===== config.mk =====
export PLATFORM = asap7
export DESIGN_NAME = dual_lane_flush_queue
export DESIGN_NICKNAME = d
export VERILOG_FILES = /design/src/rtl/dual_lane_flush_queue_pkg.sv /design/src/rtl/dual_lane_flush_queue_flush_fifo.sv /design/src/rtl/dual_lane_flush_queue.sv
export VERILOG_INCLUDE_DIRS = /design/src /design/src/rtl
export SDC_FILE = /design/constraint.sdc
export NUM_CORES = 1
export LEC_CHECK = 0
export ABC_AREA = 1
export BUFFER_PORTS_ARGS = -buffer_cell BUFx2_ASAP7_75t_R
export CAP_MARGIN = 20
export CORE_MARGIN = 0.75
export CORE_UTILIZATION = 60
export CORNER = BC
export DETAILED_ROUTE_END_ITERATION = 16
export PLACE_DENSITY = 0.81
export SYNTH_ARGS = -nofsm -noshare
export SYNTH_HDL_FRONTEND = slang
export SYNTH_SLANG_ARGS = --single-unit

===== constraint.sdc =====
# times in ps, capacitances in fF
create_clock -name clk -period 1265 [get_ports clk]
set_input_delay 379.5 -clock clk [delete_from_list [all_inputs] [get_ports clk]]
set_output_delay 379.5 -clock clk [all_outputs]
set_load 0.5 [all_outputs]

===== src/rtl/defines.vh =====
// Shared bus widths for the dual-lane flush queue.
`ifndef DUAL_LANE_FLUSH_QUEUE_DEFINES_VH
`define DUAL_LANE_FLUSH_QUEUE_DEFINES_VH
`define ADDRESS_WIDTH 32
`define ID_WIDTH 8
`endif


===== src/rtl/dual_lane_flush_queue_pkg.sv =====
// Shared types and helpers for the dual-lane flush queue.
`include "defines.vh"

package dual_lane_flush_queue_pkg;

   localparam int ADDR_W = `ADDRESS_WIDTH;
   localparam int ID_W   = `ID_WIDTH;
   localparam int KILL_W = 8;

   // Round-robin priority holder: which lane wins when both heads are live.
   typedef enum logic {
      PRIO_LANE1 = 1'b0,
      PRIO_LANE2 = 1'b1
   } prio_e;

   // One buffered request; live=0 marks an entry killed by a flush.
   typedef struct packed {
      logic [ADDR_W-1:0] address;
      logic [ID_W-1:0]   id;
      logic              live;
   } entry_t;

   // Saturating accumulate for the kill counter.
   function automatic logic [KILL_W-1:0] sat_add(input logic [KILL_W-1:0] cur, input int add);
      int sum;
      sum = int'(cur) + add;
      if (sum > ((1 << KILL_W) - 1)) begin
         return '1;
      end
      return KILL_W'(sum);
   endfunction

endpackage


===== src/rtl/dual_lane_flush_queue_flush_fifo.sv =====
// One lane FIFO of {address, id, live}. A flush clears the live bit of every
// buffered entry carrying the flush tag; a push that matches the flush tag in
// the same cycle is written already dead. Dead entries still occupy a slot
// until the owner pops them.
module flush_fifo
   import dual_lane_flush_queue_pkg::*;
#(
   parameter int DEPTH = 4
) (
   input  logic                         clk,
   input  logic                         reset,
   input  logic                         push,
   input  logic [ADDR_W-1:0]            push_address,
   input  logic [ID_W-1:0]              push_id,
   input  logic                         pop,
   input  logic                         flush,
   input  logic [ID_W-1:0]              flush_id,
   output entry_t                       head,
   output logic                         empty,
   output logic                         full,
   output logic [$clog2(DEPTH):0]       kills
);

   localparam int PTR_W = $clog2(DEPTH);
   localparam int CNT_W = PTR_W + 1;

   entry_t             mem_q [DEPTH];
   entry_t             mem_d [DEPTH];
   logic [PTR_W-1:0]   wr_ptr_q, wr_ptr_d;
   logic [PTR_W-1:0]   rd_ptr_q, rd_ptr_d;
   logic [CNT_W-1:0]   count_q, count_d;
   logic               push_eff;
   logic               pop_eff;
   logic               push_killed;
   logic [DEPTH-1:0]   slot_valid;
   logic [DEPTH-1:0]   slot_hit;

   assign empty       = (count_q == '0);
   assign full        = (count_q == CNT_W'(DEPTH));
   assign push_eff    = push && !full;
   assign pop_eff     = pop && !empty;
   assign push_killed = flush && (push_id == flush_id);
   assign head        = mem_q[rd_ptr_q];

   // Per-slot occupancy and flush match. The slot being popped this edge is
   // leaving the queue anyway, so it is never counted as a kill.
   for (genvar gi = 0; gi < DEPTH; gi++) begin : g_slot
      logic [PTR_W-1:0] offset;
      assign offset         = PTR_W'(gi) - rd_ptr_q;
      assign slot_valid[gi] = ({1'b0, offset} < count_q);
      assign slot_hit[gi]   = flush && slot_valid[gi] && mem_q[gi].live &&
                              (mem_q[gi].id == flush_id) &&
                              !(pop_eff && (rd_ptr_q == PTR_W'(gi)));
   end

   // Next storage contents, pointer movement and number of entries killed.
   always_comb begin
      mem_d    = mem_q;
      kills    = '0;
      for (int i = 0; i < DEPTH; i++) begin
         if (slot_hit[i]) begin
            mem_d[i].live = 1'b0;
            kills         = kills + CNT_W'(1);
         end
      end
      if (push_eff) begin
         mem_d[wr_ptr_q].address = push_address;
         mem_d[wr_ptr_q].id      = push_id;
         mem_d[wr_ptr_q].live    = !push_killed;
         if (push_killed) begin
            kills = kills + CNT_W'(1);
         end
      end
      wr_ptr_d = wr_ptr_q + PTR_W'(push_eff);
      rd_ptr_d = rd_ptr_q + PTR_W'(pop_eff);
      count_d  = count_q + CNT_W'(push_eff) - CNT_W'(pop_eff);
   end

   // Storage and pointer registers.
   always_ff @(posedge clk) begin
      if (reset) begin
         wr_ptr_q <= '0;
         rd_ptr_q <= '0;
         count_q  <= '0;
         for (int i = 0; i < DEPTH; i++) begin
            mem_q[i] <= '0;
         end
      end else begin
         wr_ptr_q <= wr_ptr_d;
         rd_ptr_q <= rd_ptr_d;
         count_q  <= count_d;
         for (int i = 0; i < DEPTH; i++) begin
            mem_q[i] <= mem_d[i];
         end
      end
   end

endmodule


===== src/rtl/dual_lane_flush_queue.sv =====
// Two request lanes, each buffered in a flushable FIFO, merged round-robin
// into a single registered output. Either lane filling up stalls both lanes.
module dual_lane_flush_queue
   import dual_lane_flush_queue_pkg::*;
#(
   parameter int DEPTH = 4
) (
   input  logic                 clk,
   input  logic                 reset,
   input  logic [ADDR_W-1:0]    in_address_1,
   input  logic [ID_W-1:0]      in_id_1,
   input  logic                 in_valid_1,
   output logic                 out_stall_1,
   input  logic                 flush_1,
   input  logic [ID_W-1:0]      flush_id_1,
   input  logic [ADDR_W-1:0]    in_address_2,
   input  logic [ID_W-1:0]      in_id_2,
   input  logic                 in_valid_2,
   output logic                 out_stall_2,
   input  logic                 flush_2,
   input  logic [ID_W-1:0]      flush_id_2,
   output logic [ADDR_W-1:0]    mem_address,
   output logic [ID_W-1:0]      mem_id,
   output logic                 mem_lane,
   output logic                 mem_valid,
   input  logic                 mem_ready,
   output logic [KILL_W-1:0]    kill_count
);

   localparam int CNT_W = $clog2(DEPTH) + 1;

   entry_t              head_1, head_2;
   logic                empty_1, empty_2;
   logic                full_1, full_2;
   logic [CNT_W-1:0]    kills_1, kills_2;
   logic                stall;
   logic                push_1, push_2;
   logic                pop_1, pop_2;
   logic                live_head_1, live_head_2;
   logic                load;
   logic                grant_2;

   prio_e               prio_q, prio_d;
   logic [ADDR_W-1:0]   mem_address_q, mem_address_d;
   logic [ID_W-1:0]     mem_id_q, mem_id_d;
   logic                mem_lane_q, mem_lane_d;
   logic                mem_valid_q, mem_valid_d;
   logic [KILL_W-1:0]   kill_count_q, kill_count_d;

   // Occupancy comes from registered counters, so the stall never depends on
   // this cycle's pop: a full lane stays stalled until the pop has happened.
   assign stall       = full_1 || full_2;
   assign out_stall_1 = stall;
   assign out_stall_2 = stall;
   assign push_1      = in_valid_1 && !stall;
   assign push_2      = in_valid_2 && !stall;

   flush_fifo #(.DEPTH(DEPTH)) u_lane_1 (
      .clk          (clk),
      .reset        (reset),
      .push         (push_1),
      .push_address (in_address_1),
      .push_id      (in_id_1),
      .pop          (pop_1),
      .flush        (flush_1),
      .flush_id     (flush_id_1),
      .head         (head_1),
      .empty        (empty_1),
      .full         (full_1),
      .kills        (kills_1)
   );

   flush_fifo #(.DEPTH(DEPTH)) u_lane_2 (
      .clk          (clk),
      .reset        (reset),
      .push         (push_2),
      .push_address (in_address_2),
      .push_id      (in_id_2),
      .pop          (pop_2),
      .flush        (flush_2),
      .flush_id     (flush_id_2),
      .head         (head_2),
      .empty        (empty_2),
      .full         (full_2),
      .kills        (kills_2)
   );

   // Arbitration, pops, output register and kill counter next state.
   // Dead heads drain one per lane per cycle whether or not the output moves.
   always_comb begin
      live_head_1   = !empty_1 && head_1.live;
      live_head_2   = !empty_2 && head_2.live;
      load          = (!mem_valid_q || mem_ready) && (live_head_1 || live_head_2);
      grant_2       = live_head_2 && (!live_head_1 || (prio_q == PRIO_LANE2));
      pop_1         = (!empty_1 && !head_1.live) || (load && !grant_2);
      pop_2         = (!empty_2 && !head_2.live) || (load && grant_2);

      prio_d        = prio_q;
      mem_address_d = mem_address_q;
      mem_id_d      = mem_id_q;
      mem_lane_d    = mem_lane_q;
      mem_valid_d   = mem_valid_q;
      if (load) begin
         mem_valid_d   = 1'b1;
         mem_lane_d    = grant_2;
         mem_address_d = grant_2 ? head_2.address : head_1.address;
         mem_id_d      = grant_2 ? head_2.id : head_1.id;
         prio_d        = grant_2 ? PRIO_LANE1 : PRIO_LANE2;
      end else if (mem_ready) begin
         mem_valid_d = 1'b0;
      end

      kill_count_d = sat_add(kill_count_q, int'(kills_1) + int'(kills_2));
   end

   // Output register, priority state and kill counter.
   always_ff @(posedge clk) begin
      if (reset) begin
         prio_q        <= PRIO_LANE1;
         mem_address_q <= '0;
         mem_id_q      <= '0;
         mem_lane_q    <= 1'b0;
         mem_valid_q   <= 1'b0;
         kill_count_q  <= '0;
      end else begin
         prio_q        <= prio_d;
         mem_address_q <= mem_address_d;
         mem_id_q      <= mem_id_d;
         mem_lane_q    <= mem_lane_d;
         mem_valid_q   <= mem_valid_d;
         kill_count_q  <= kill_count_d;
      end
   end

   assign mem_address = mem_address_q;
   assign mem_id      = mem_id_q;
   assign mem_lane    = mem_lane_q;
   assign mem_valid   = mem_valid_q;
   assign kill_count  = kill_count_q;

endmodule


# After elaboration in Yosys (flattened, before gate mapping)
# Index checks and enable logic that the tools add are counted.
[op_classes]
muxes = 54
add_sub_neg = 26
bitwise_logic = 4
reduce_logical = 89
n_lt_le_gt_ge = 15
eq_ne = 18
[ops]
columns = ["operator", "count"]
rows = [
  ["bitwise mux 164 bit", 6],
  ["demux 41 bit (select 2 bit)", 6],
  ["2-to-1 mux 124 bit", 2],
  ["2-to-1 mux 41 bit", 6],
  ["binary-select mux 41 bit (select 2 bit)", 2],
  ["equality test 8 bit", 10],
  ["logical AND 1 bit", 58],
  ["2-to-1 mux 32 bit", 1],
  ["2-to-1 mux 3 bit", 10],
  ["less-than comparator 2 x 3 -> 1 bit", 8],
  ["2-to-1 mux 8 bit", 3],
  ["zero test 1 bit", 20],
  ["adder 3 x 1 -> 3 bit (second input constant)", 6],
  ["2-to-1 mux 9 bit", 2],
  ["2-to-1 mux 1 bit", 16],
  [">= comparator 3 bit (second input constant)", 4],
  ["NOT 2 -> 3 bit", 4],
  ["adder 8 x 4 -> 9 bit", 1],
  ["greater-than comparator 9 x 8 -> 1 bit (second input constant)", 1],
  ["adder 2 x 1 -> 2 bit", 4],
  ["equality test 2 bit (second input constant)", 4],
  ["subtractor 1 x 2 -> 2 bit (first input constant)", 4],
  ["subtractor 2 bit (first input constant)", 4],
  ["adder 3 x 1 -> 3 bit", 2],
  ["other kinds (10)", 22],
]
[word_totals]
out_inout_bits = 52
regBits = 393
in_bits = 103
word_cells = 242

# Depth between registers and ports, before layout
# Gate-level depths: netlist of the first run.
[depth]
depth_word = 30
ltp_mapped = 25
mapped_depth_nobuf = 24

# Hierarchy
# Synthesis of the first run repeated with hierarchy kept, for this count alone.
[hier_totals]
hier_cells = 2773
area_unflattened_um2 = 330.922
[modules_own_cells]
columns = ["mod", "cells_each", "n_inst", "area_per_inst_um2", "seq_area_each_um2"]
rows = [
  ["flush_fifo (u_lane_1)", 1160, 1, 140.828, 49.864],
  ["flush_fifo (u_lane_2)", 1141, 1, 139.195, 49.864],
  ["dual_lane_flush_queue", 472, 1, 50.899, 14.872],
]

# Worst setup path before layout of the first run
# OpenSTA, ideal clock, no wires.
[synth_path]
path_type = "input to register"
from = "in mem_ready"
to = "reg kill_count_q[6] (netlist: kill_count[6])"
stages = 21
setup_slack_ps = 414.7
setup_time_ps = 15.2
arrival_time_ps = 835.2
n_path_buf = 0
required_ps = 1249.8
cell_sequence = "NOR2x1 > INVx2 > OAI21x1 > OAI21x1 > NAND2x2 > NAND2x2 > FAx1 > INVx1 > NAND2x2 > NAND2x1 > AOI21x1 > NOR2x1 > FAx1 > OR2x2 > MAJx2 > FAx1 > NAND2x1 > NOR2x1 > AND2x2 > NAND2x1 > OA211x2"
[synth_between]
elab_chain_len = 23
elab_cells_between_ends = 57
classes_between = "10 x add/sub; 1 x order compare; 14 x mux; 32 x reduce/logical"
[synth_rtl]
columns = ["item", "line_no", "rtl"]
rows = [
  ["start: declaration", "dual_lane_flush_queue.sv:26", "input logic mem_ready,"],
  ["logical OR 1 bit (*)", "dual_lane_flush_queue.sv:93", "load = (!mem_valid_q || mem_ready) && (live_head_1 || live_head_2);"],
  ["logical AND 1 bit (*)", "dual_lane_flush_queue.sv:93", ""],
  ["logical AND 1 bit (on tied branches)", "dual_lane_flush_queue.sv:95, dual_lane_flush_queue.sv:96", ""],
  ["logical OR 1 bit (on tied branches)", "dual_lane_flush_queue.sv:95, dual_lane_flush_queue.sv:96", ""],
  ["logical AND 1 bit", "dual_lane_flush_queue_flush_fifo.sv:41", "assign pop_eff = pop && !empty;"],
  ["logical AND 1 bit", "dual_lane_flush_queue_flush_fifo.sv:53", "!(pop_eff && (rd_ptr_q == PTR_W'(gi)));"],
  ["zero test 1 bit", "dual_lane_flush_queue_flush_fifo.sv:53", ""],
  ["logical AND 1 bit", "dual_lane_flush_queue_flush_fifo.sv:52", "(mem_q[gi].id == flush_id) &&"],
  ["(+7 left out)", "-", ""],
  ["adder 3 x 1 -> 3 bit", "dual_lane_flush_queue_flush_fifo.sv:71", "kills = kills + CNT_W'(1);"],
  ["2-to-1 mux 3 bit", "dual_lane_flush_queue_flush_fifo.sv:70", "if (push_killed) begin"],
  ["2-to-1 mux 3 bit", "dual_lane_flush_queue_flush_fifo.sv:66", "if (push_eff) begin"],
  ["adder 3 x 3 -> 4 bit (*)", "dual_lane_flush_queue.sv:113", "kill_count_d = sat_add(kill_count_q, int'(kills_1) + int'(kills_2));"],
  ["adder 8 x 4 -> 9 bit (*)", "dual_lane_flush_queue_pkg.sv:26", "sum = int'(cur) + add;"],
  ["greater-than comparator 9 x 8 -> 1 bit", "dual_lane_flush_queue_pkg.sv:27", "if (sum > ((1 << KILL_W) - 1)) begin"],
  ["2-to-1 mux 1 bit", "dual_lane_flush_queue_pkg.sv:27", ""],
  ["2-to-1 mux 8 bit (*)", "dual_lane_flush_queue_pkg.sv:30", "return KILL_W'(sum);"],
  ["end signal: assignment", "dual_lane_flush_queue.sv:131", "kill_count_q <= kill_count_d;"],
  ["end: declaration", "dual_lane_flush_queue.sv:48", "logic [KILL_W-1:0] kill_count_q, kill_count_d;"],
]
# Mark *: on every way between the ends. The rest lies on a longest branch, timed or not.
# A chain may end at the register's enable or synchronous reset.

# Worst setup path after layout of the first run
# Ends and elaborated chain as after synthesis.

==> flow_metrics.env, run 1 <==
export IMPL_cts_root_buf="BUFx8"
export IMPL_syn_avg_cell_area_sq_um=0.128
export IMPL_fp_dieW_um=23.8
export IMPL_critical_path_depth=22
export IMPL_io_buffers=154
export IMPL_cts_sinks=393
export IMPL_synth_distinct_cells=39
export IMPL_worstMarginPinSlew_ps=326
export IMPL_ctsLongestPathBuffers=3
export IMPL_end_kind="register"
export IMPL_initial_core_util_pct=60.7
export IMPL_wl_m4_um=834
export IMPL_gr_total_overflow=0
export IMPL_slew_headroom_pct=-1.73
export IMPL_grt_pass1_wl_um=10400
export IMPL_synth_fp_nets=2459
export IMPL_p_leak_nw=209
export IMPL_coreArea_sq_um=494
export IMPL_ys_flop_type="DFFHQNx1"
export IMPL_drc=0
export IMPL_period_share_pct=72.1
export IMPL_ir_drop_mv=2.26
export IMPL_m3_length_um=3330
export IMPL_synth_seq_cells=393
export IMPL_yosys_top_cells_count="OA21x2 (397), DFFHQNx1 (393), INVx1 (350), NAND2x1 (252), OA211x2 (233)"
export IMPL_first_pass_iters=4
export IMPL_nets=2484
export IMPL_ctsResizeCount=0
export IMPL_synthArstFlopShare_pct=0
export IMPL_crit_path_start_kind="primary input"
export IMPL_synth_most_common_cell="OA21x2"
export IMPL_violations="slew limit"
export IMPL_netlist_instances=2349
export IMPL_dpl_hpwl_um=4450
export IMPL_crit_slowest_cell="OAI21x1"
export IMPL_rsz0062_at_grt="false"
export IMPL_m2_length_um=2520
export IMPL_crit_chain="BUFx2 > NOR2x1 > INVx2 > OAI21x1 > OAI21x1 > NAND2x2 > NAND2x2 > FAx1 > INVx1 > NAND2x2 > NAND2x1 > AOI21x1 > NOR2x1 > FAx1 > OR2x2 > MAJx2 > FAx1 > NAND2x1 > NOR2x1 > AND2x2 > NAND2x1 > OA211x2"
export IMPL_ys_warn_count=1
export IMPL_setup_viol=0
export IMPL_min_path_cells=2
export IMPL_synth_area_leaders="DFFHQNx1 (38%), OA21x2 (14%), OA211x2 (9.1%), NAND2x1 (7.4%), INVx1 (5.1%)"
export IMPL_status="finished, violations left"
export IMPL_rows=82
export IMPL_via_per_inst=8.53
export IMPL_via_count=21800
export IMPL_yosysSeqAreaShare_pct=38.2
export IMPL_grt_total_usage_pct=14.3
export IMPL_tns_ps=0
export IMPL_critical_path_arrival_ps=972
export IMPL_path_delay_family="simple AND/OR/NAND/NOR gates"
export IMPL_cp_max_fo=28
export IMPL_hold_viol_final=0
export IMPL_maxSlewViolCount=17
export IMPL_synth_top_area_cell="DFFHQNx1"
export IMPL_crit_required_ps=1325
export IMPL_period_minus_slack_ps=912
export IMPL_wl_per_cell_um=2.69
export IMPL_die_y_um=23.8
export IMPL_clk_pin_slew_ps=14
export IMPL_grt_pass1_vias=19300
export IMPL_worstSetupPathType="in2reg"
export IMPL_cts_hold_fix_buffers=0
export IMPL_hp_class="reg2reg"
export IMPL_antenna_cells=0
export IMPL_grt_max_degree=183
export IMPL_antenna_left=0
export IMPL_slowest_delay_ps=73
export IMPL_htreeDepth=1
export IMPL_critPathBufInv=3
export IMPL_power_density_nw_per_um2=5250
export IMPL_drive_above_1_share_pct=39.8
export IMPL_drtIter0Drc=539
export IMPL_cts_buffers=21
export IMPL_holdWs_ps=46.6
export IMPL_gp_congestion=0.603
export IMPL_die_area_sq_um=569
export IMPL_clk_latency_ps=73
export IMPL_finClkSkew_ps=8.81
export IMPL_post_cts_setup_buffers=0
export IMPL_syn_area_sq_um=300
export IMPL_synthToLayoutAreaGrowth_pct=5.12
export IMPL_yosysTopAreaCellShare_pct=38.2
export IMPL_max_cap_violations=0
export IMPL_cts_tree="built"
export IMPL_io_pins=155
export IMPL_routed_wl_um=6880
export IMPL_worstRegToRegCells=22
export IMPL_fmax_mhz=1100
==> through the flow <==
| step | cell area [sq um] | utilization [%] | setup WS [ps] | power (mW) | cells |
|---|---|---|---|---|---|
| floorplan | 300 | - | 415 | 1.20 | 2349 |
| global placement | 304 | 61.7 | 290 | 1.28 | 2510 |
| detailed placement | 305 | 61.8 | 282 | 1.29 | 2514 |
| CTS | 315 | 63.7 | 357 | 1.65 | 2552 |
| global route | 315 | 63.8 | 330 | 1.69 | 2553 |
| finish | 315 | 63.8 | 353 | 1.65 | 2553 |
==> logic make-up (layout without fill, tap and decap cells) <==
group           count (synthesis)  in the layout  synth area share (%)
compound gates                933            933                  35.3
flops                         393            393                  38.2
xor+xnor                       54             54                  2.90
simple gates                  431            431                  13.5
fa+ha+maj                       9              9                 0.564
buf+inv                       529            569                  9.53
==> layout by cell type, fill, tap and decap left out, types with 14 or more instances in the layout <==
cell type  Yosys  routed
OA21x2       397     397
DFFHQNx1     393     393
INVx1        350     348
NAND2x1      252     252
OA211x2      233     233
BUFx2        166     157
AO22x1        99      99
NOR2x1        74      74
OAI22x1       55      55
AO21x1        52      52
XOR2x2        34      34
AND3x1        33      33
AOI21x1       33      33
OAI21x1       30      30
BUFx16f        0      20
XNOR2x2       18      18
NAND3x1       16      15
OA22x2        15      15
AND2x2        14      14
BUFx3          3      14
==> sequential cells by signal, summed over array words and instances (netlist names) <==
register / cells
u_lane_2.count_q: 3
mem_valid: 1
u_lane_1.mem_q: 164
u_lane_1.wr_ptr_q: 2
u_lane_1.count_q: 3
prio_q: 1
kill_count: 8
u_lane_1.rd_ptr_q: 2
u_lane_2.wr_ptr_q: 2
mem_id: 8
u_lane_2.mem_q: 164
mem_address: 32
u_lane_2.rd_ptr_q: 2
mem_lane: 1
==> worst reg2reg max path: cells and delay by family (launching register included) <==
kind	cells	stage delay, ps
flip-flops	1	75
adder cells (fa/ha/maj)	4	149
AO/OA/AOI/OAI	7	229
AND/OR/NAND/NOR	9	151
buffers and inverters	2	64
==> final cells by class <==
class / instances / area, sq um
well taps: 164 / 4.78
repair buffers: 174 / 13.8
fillers: 2526 / 179
multi-input cells: 1427 / 157
clock buffers: 33 / 8.88
inverters: 357 / 15.8
clock inverters: 5 / 0.467
flip-flops and latches: 393 / 115
==> path summary, 6_finish.rpt <==
check / start / slack, ps / endpoint
worst max-delay path: mem_ready / 353 / kill_count[6]
worst min-delay path: u_lane_2.mem_q[140] / 47 / u_lane_2.mem_q[140]
worst max register to register: u_lane_1.rd_ptr_q[0] / 592 / kill_count[6]
worst min register to register: u_lane_2.mem_q[140] / 47 / u_lane_2.mem_q[140]
==> where the power goes <==
part           switching [mW]  total (mW)  internal [mW]
Sequential             0.0653       0.672          0.607
Clock                   0.170       0.370          0.200
Combinational           0.344       0.611          0.267
Total                   0.579        1.65           1.07
==> metal layers <==
| metal | vias up | part of all wire (%) | global-route usage, % |
|---|---|---|---|
| M4 | 170 | 12 | 3.47 |
| M1 | 8023 | - | - |
| M2 | 12100 | 37 | 34.3 |
| M6 | 0 | 0 | 0 |
| M3 | 1503 | 48 | 29.1 |
| M5 | 2 | 2.7 | 2.52 |
| M7 | - | 0 | 0 |
(Power assumes the default switching activity.)
==> inputs of run 2 (changes only) <==
Settings changed: CORE_UTILIZATION 60 to 55, PLACE_DENSITY 0.81 to 0.78.
Clock period 1265 ps to 780 ps, I/O delays scaled along.
==> run 2 against run 1 <==
Against the previous run: the run now ends clean; critical path type unchanged; worst hold slack improved by 1.4 ps; combinational power increased by 63%; global-route usage decreased by 0.74 points; sequential power increased by 62%; cell count increased by 0.67%; total power increased by 62%; clock skew increased by 0.36 ps; clock-buffer cell count increased by 1.
==> flow_metrics.env, run 2 (same netlist as run 1, synthesis figures left out) <==
export IMPL_clk_latency_ps=76
export IMPL_first_pass_iters=5
export IMPL_tns_ps=0
export IMPL_critPathCapture="kill_count[6]"
export IMPL_die_area_sq_um=617
export IMPL_power_density_nw_per_um2=8460
export IMPL_end_kind="register"
export IMPL_synthToLayoutAreaGrowth_pct=5.45
export IMPL_fmax_mhz=1510
export IMPL_grt_total_usage_pct=13.5
export IMPL_cts_buffers=22
export IMPL_worstRegToRegCells=18
export IMPL_gp_congestion=0.604
export IMPL_dp_slack_ps=45.6
export IMPL_status="finished clean"
export IMPL_startpoint="flush_id_1[7]"
export IMPL_grt_pass1_wl_um=10700
export IMPL_rows=86
export IMPL_setup_viol=0
export IMPL_grt_busiest_layer="M2"
export IMPL_antenna_cells=0
export IMPL_coreArea_sq_um=542
export IMPL_rsz0062_at_grt="false"
export IMPL_antenna_left=0
export IMPL_dpl_hpwl_um=4680
export IMPL_period_minus_slack_ps=663
export IMPL_grt_pass1_vias=19700
export IMPL_crit_required_ps=841
export IMPL_r2r_setup_slack_ps=155
export IMPL_p_total_mw=2.67
export IMPL_io_buffers=154
export IMPL_place_area_sq_um=306
export IMPL_worstMarginPinSlew_ps=247
export IMPL_io_pins=155
export IMPL_crit_path_start_kind="primary input"
export IMPL_clk_pin_slew_ps=15
export IMPL_r2r_start="u_lane_1.rd_ptr_q[0]"
export IMPL_cts_tree="built"
export IMPL_hold_viol_final=0
export IMPL_via_count=21800
export IMPL_gr_total_overflow=0
export IMPL_layout_commonest_cell="OA21x2"
export IMPL_finClkSkew_ps=9.17
export IMPL_post_cts_setup_buffers=0
export IMPL_grt_max_degree=88
export IMPL_grt_use_m4_pct=3.77
export IMPL_ctsResizeCount=0
export IMPL_ir_drop_mv=3.27
export IMPL_drc=0
export IMPL_slew_headroom_pct=22.8
export IMPL_htreeDepth=1
export IMPL_final_cell_mix="OA21x2 (397), DFFHQNx1 (393), INVx1 (348)"
export IMPL_cp_max_fo=6
export IMPL_holdWs_ps=47.9
export IMPL_gr_usage_m3_pct=27.3
export IMPL_worst_r2r_endpoint="kill_count[6]"
export IMPL_worstSetupPathType="in2reg"
export IMPL_cts_sinks=393
export IMPL_critical_path_arrival_ps=724
export IMPL_cts_hold_fix_buffers=0
export IMPL_drive_above_1_share_pct=40.0
export IMPL_grt_util_m2_pct=32.5
export IMPL_max_cap_violations=0
export IMPL_cts_root_buf="BUFx8"
export IMPL_ctsLongestPathBuffers=3
export IMPL_worstHoldStart="u_lane_2.mem_q[140]"
export IMPL_hp_class="reg2reg"
export IMPL_wl_per_cell_um=2.74
export IMPL_design_area_sq_um=316
export IMPL_fp_dieW_um=24.8
export IMPL_routed_wl_um=7050
export IMPL_nets=2494
export IMPL_period_share_pct=85.0
export IMPL_drtIter0Drc=562
export IMPL_p_leak_nw=209
export IMPL_via_per_inst=8.48
export IMPL_final_setup_worst_slack_ps=117
export IMPL_initial_core_util_pct=55.3
export IMPL_die_y_um=24.8
export IMPL_maxSlewViolCount=0
==> run 2: critical path, cell delays in order <==
cell and delay, ps:
BUFx2 19, INVx1 25, OAI22x1 17, NOR2x1 11, NAND2x1 11, NOR2x1 12, NAND3x1 15, INVx1 10
OAI21x1 13, FAx1 52, INVx1 25, NAND2x2 23, NAND2x1 10, AOI21x1 22, NOR2x1 19, FAx1 59
OR2x2 26, MAJx2 18, FAx1 19, NAND2x1 21, NOR2x1 11, AND2x2 18, NAND2x1 7, OA211x2 20
==> run 2: metal layers <==
layer  wire length [um]  part of all wire (%)  vias to the layer above
M1                    -                     -                     8043
M2                 2530                    36                    12000
M3                 3410                    48                     1551
M4                  922                    13                      166
M5                  177                   2.5                        0
M6                    0                     0                        0
M7                    0                     0                        -
==> run 2: where the power goes <==
group	switching (mW)	internal, mW
Clock	0.283	0.303
Sequential	0.107	0.983
Combinational	0.562	0.436
Total	0.952	1.72
==> run 2: how the worst min path moves through the flow <==
stage	endpoint	slack (ps)	cells past startpoint
2_1_floorplan	u_lane_2.mem_q[140]	45	2
3_3_place_gp	u_lane_2.mem_q[140]	45	2
3_5_place_dp	u_lane_2.mem_q[140]	47	2
4_1_cts	u_lane_2.mem_q[140]	48	2
5_1_grt	u_lane_2.mem_q[140]	50	2
6_report	u_lane_2.mem_q[140]	48	2
==> run 2: final cells by class <==
| type | instances | area (sq um) |
|---|---|---|
| Sequential cell | 393 | 115 |
| Inverter | 357 | 15.8 |
| Tap cell | 172 | 5.02 |
| Fill cell | 2705 | 226 |
| Clock buffer | 34 | 8.35 |
| Timing Repair Buffer | 183 | 14.4 |
| Clock inverter | 4 | 1.18 |
| Multi-Input combinational cell | 1427 | 157 |
==> run 2: metrics by stage <==
step	utilization (%)	std cells
after floorplan	-	2349
after global placement	56.4	2529
after detailed placement	56.6	2532
after CTS	58.3	2570
after global routing	58.3	2570
final	58.3	2570
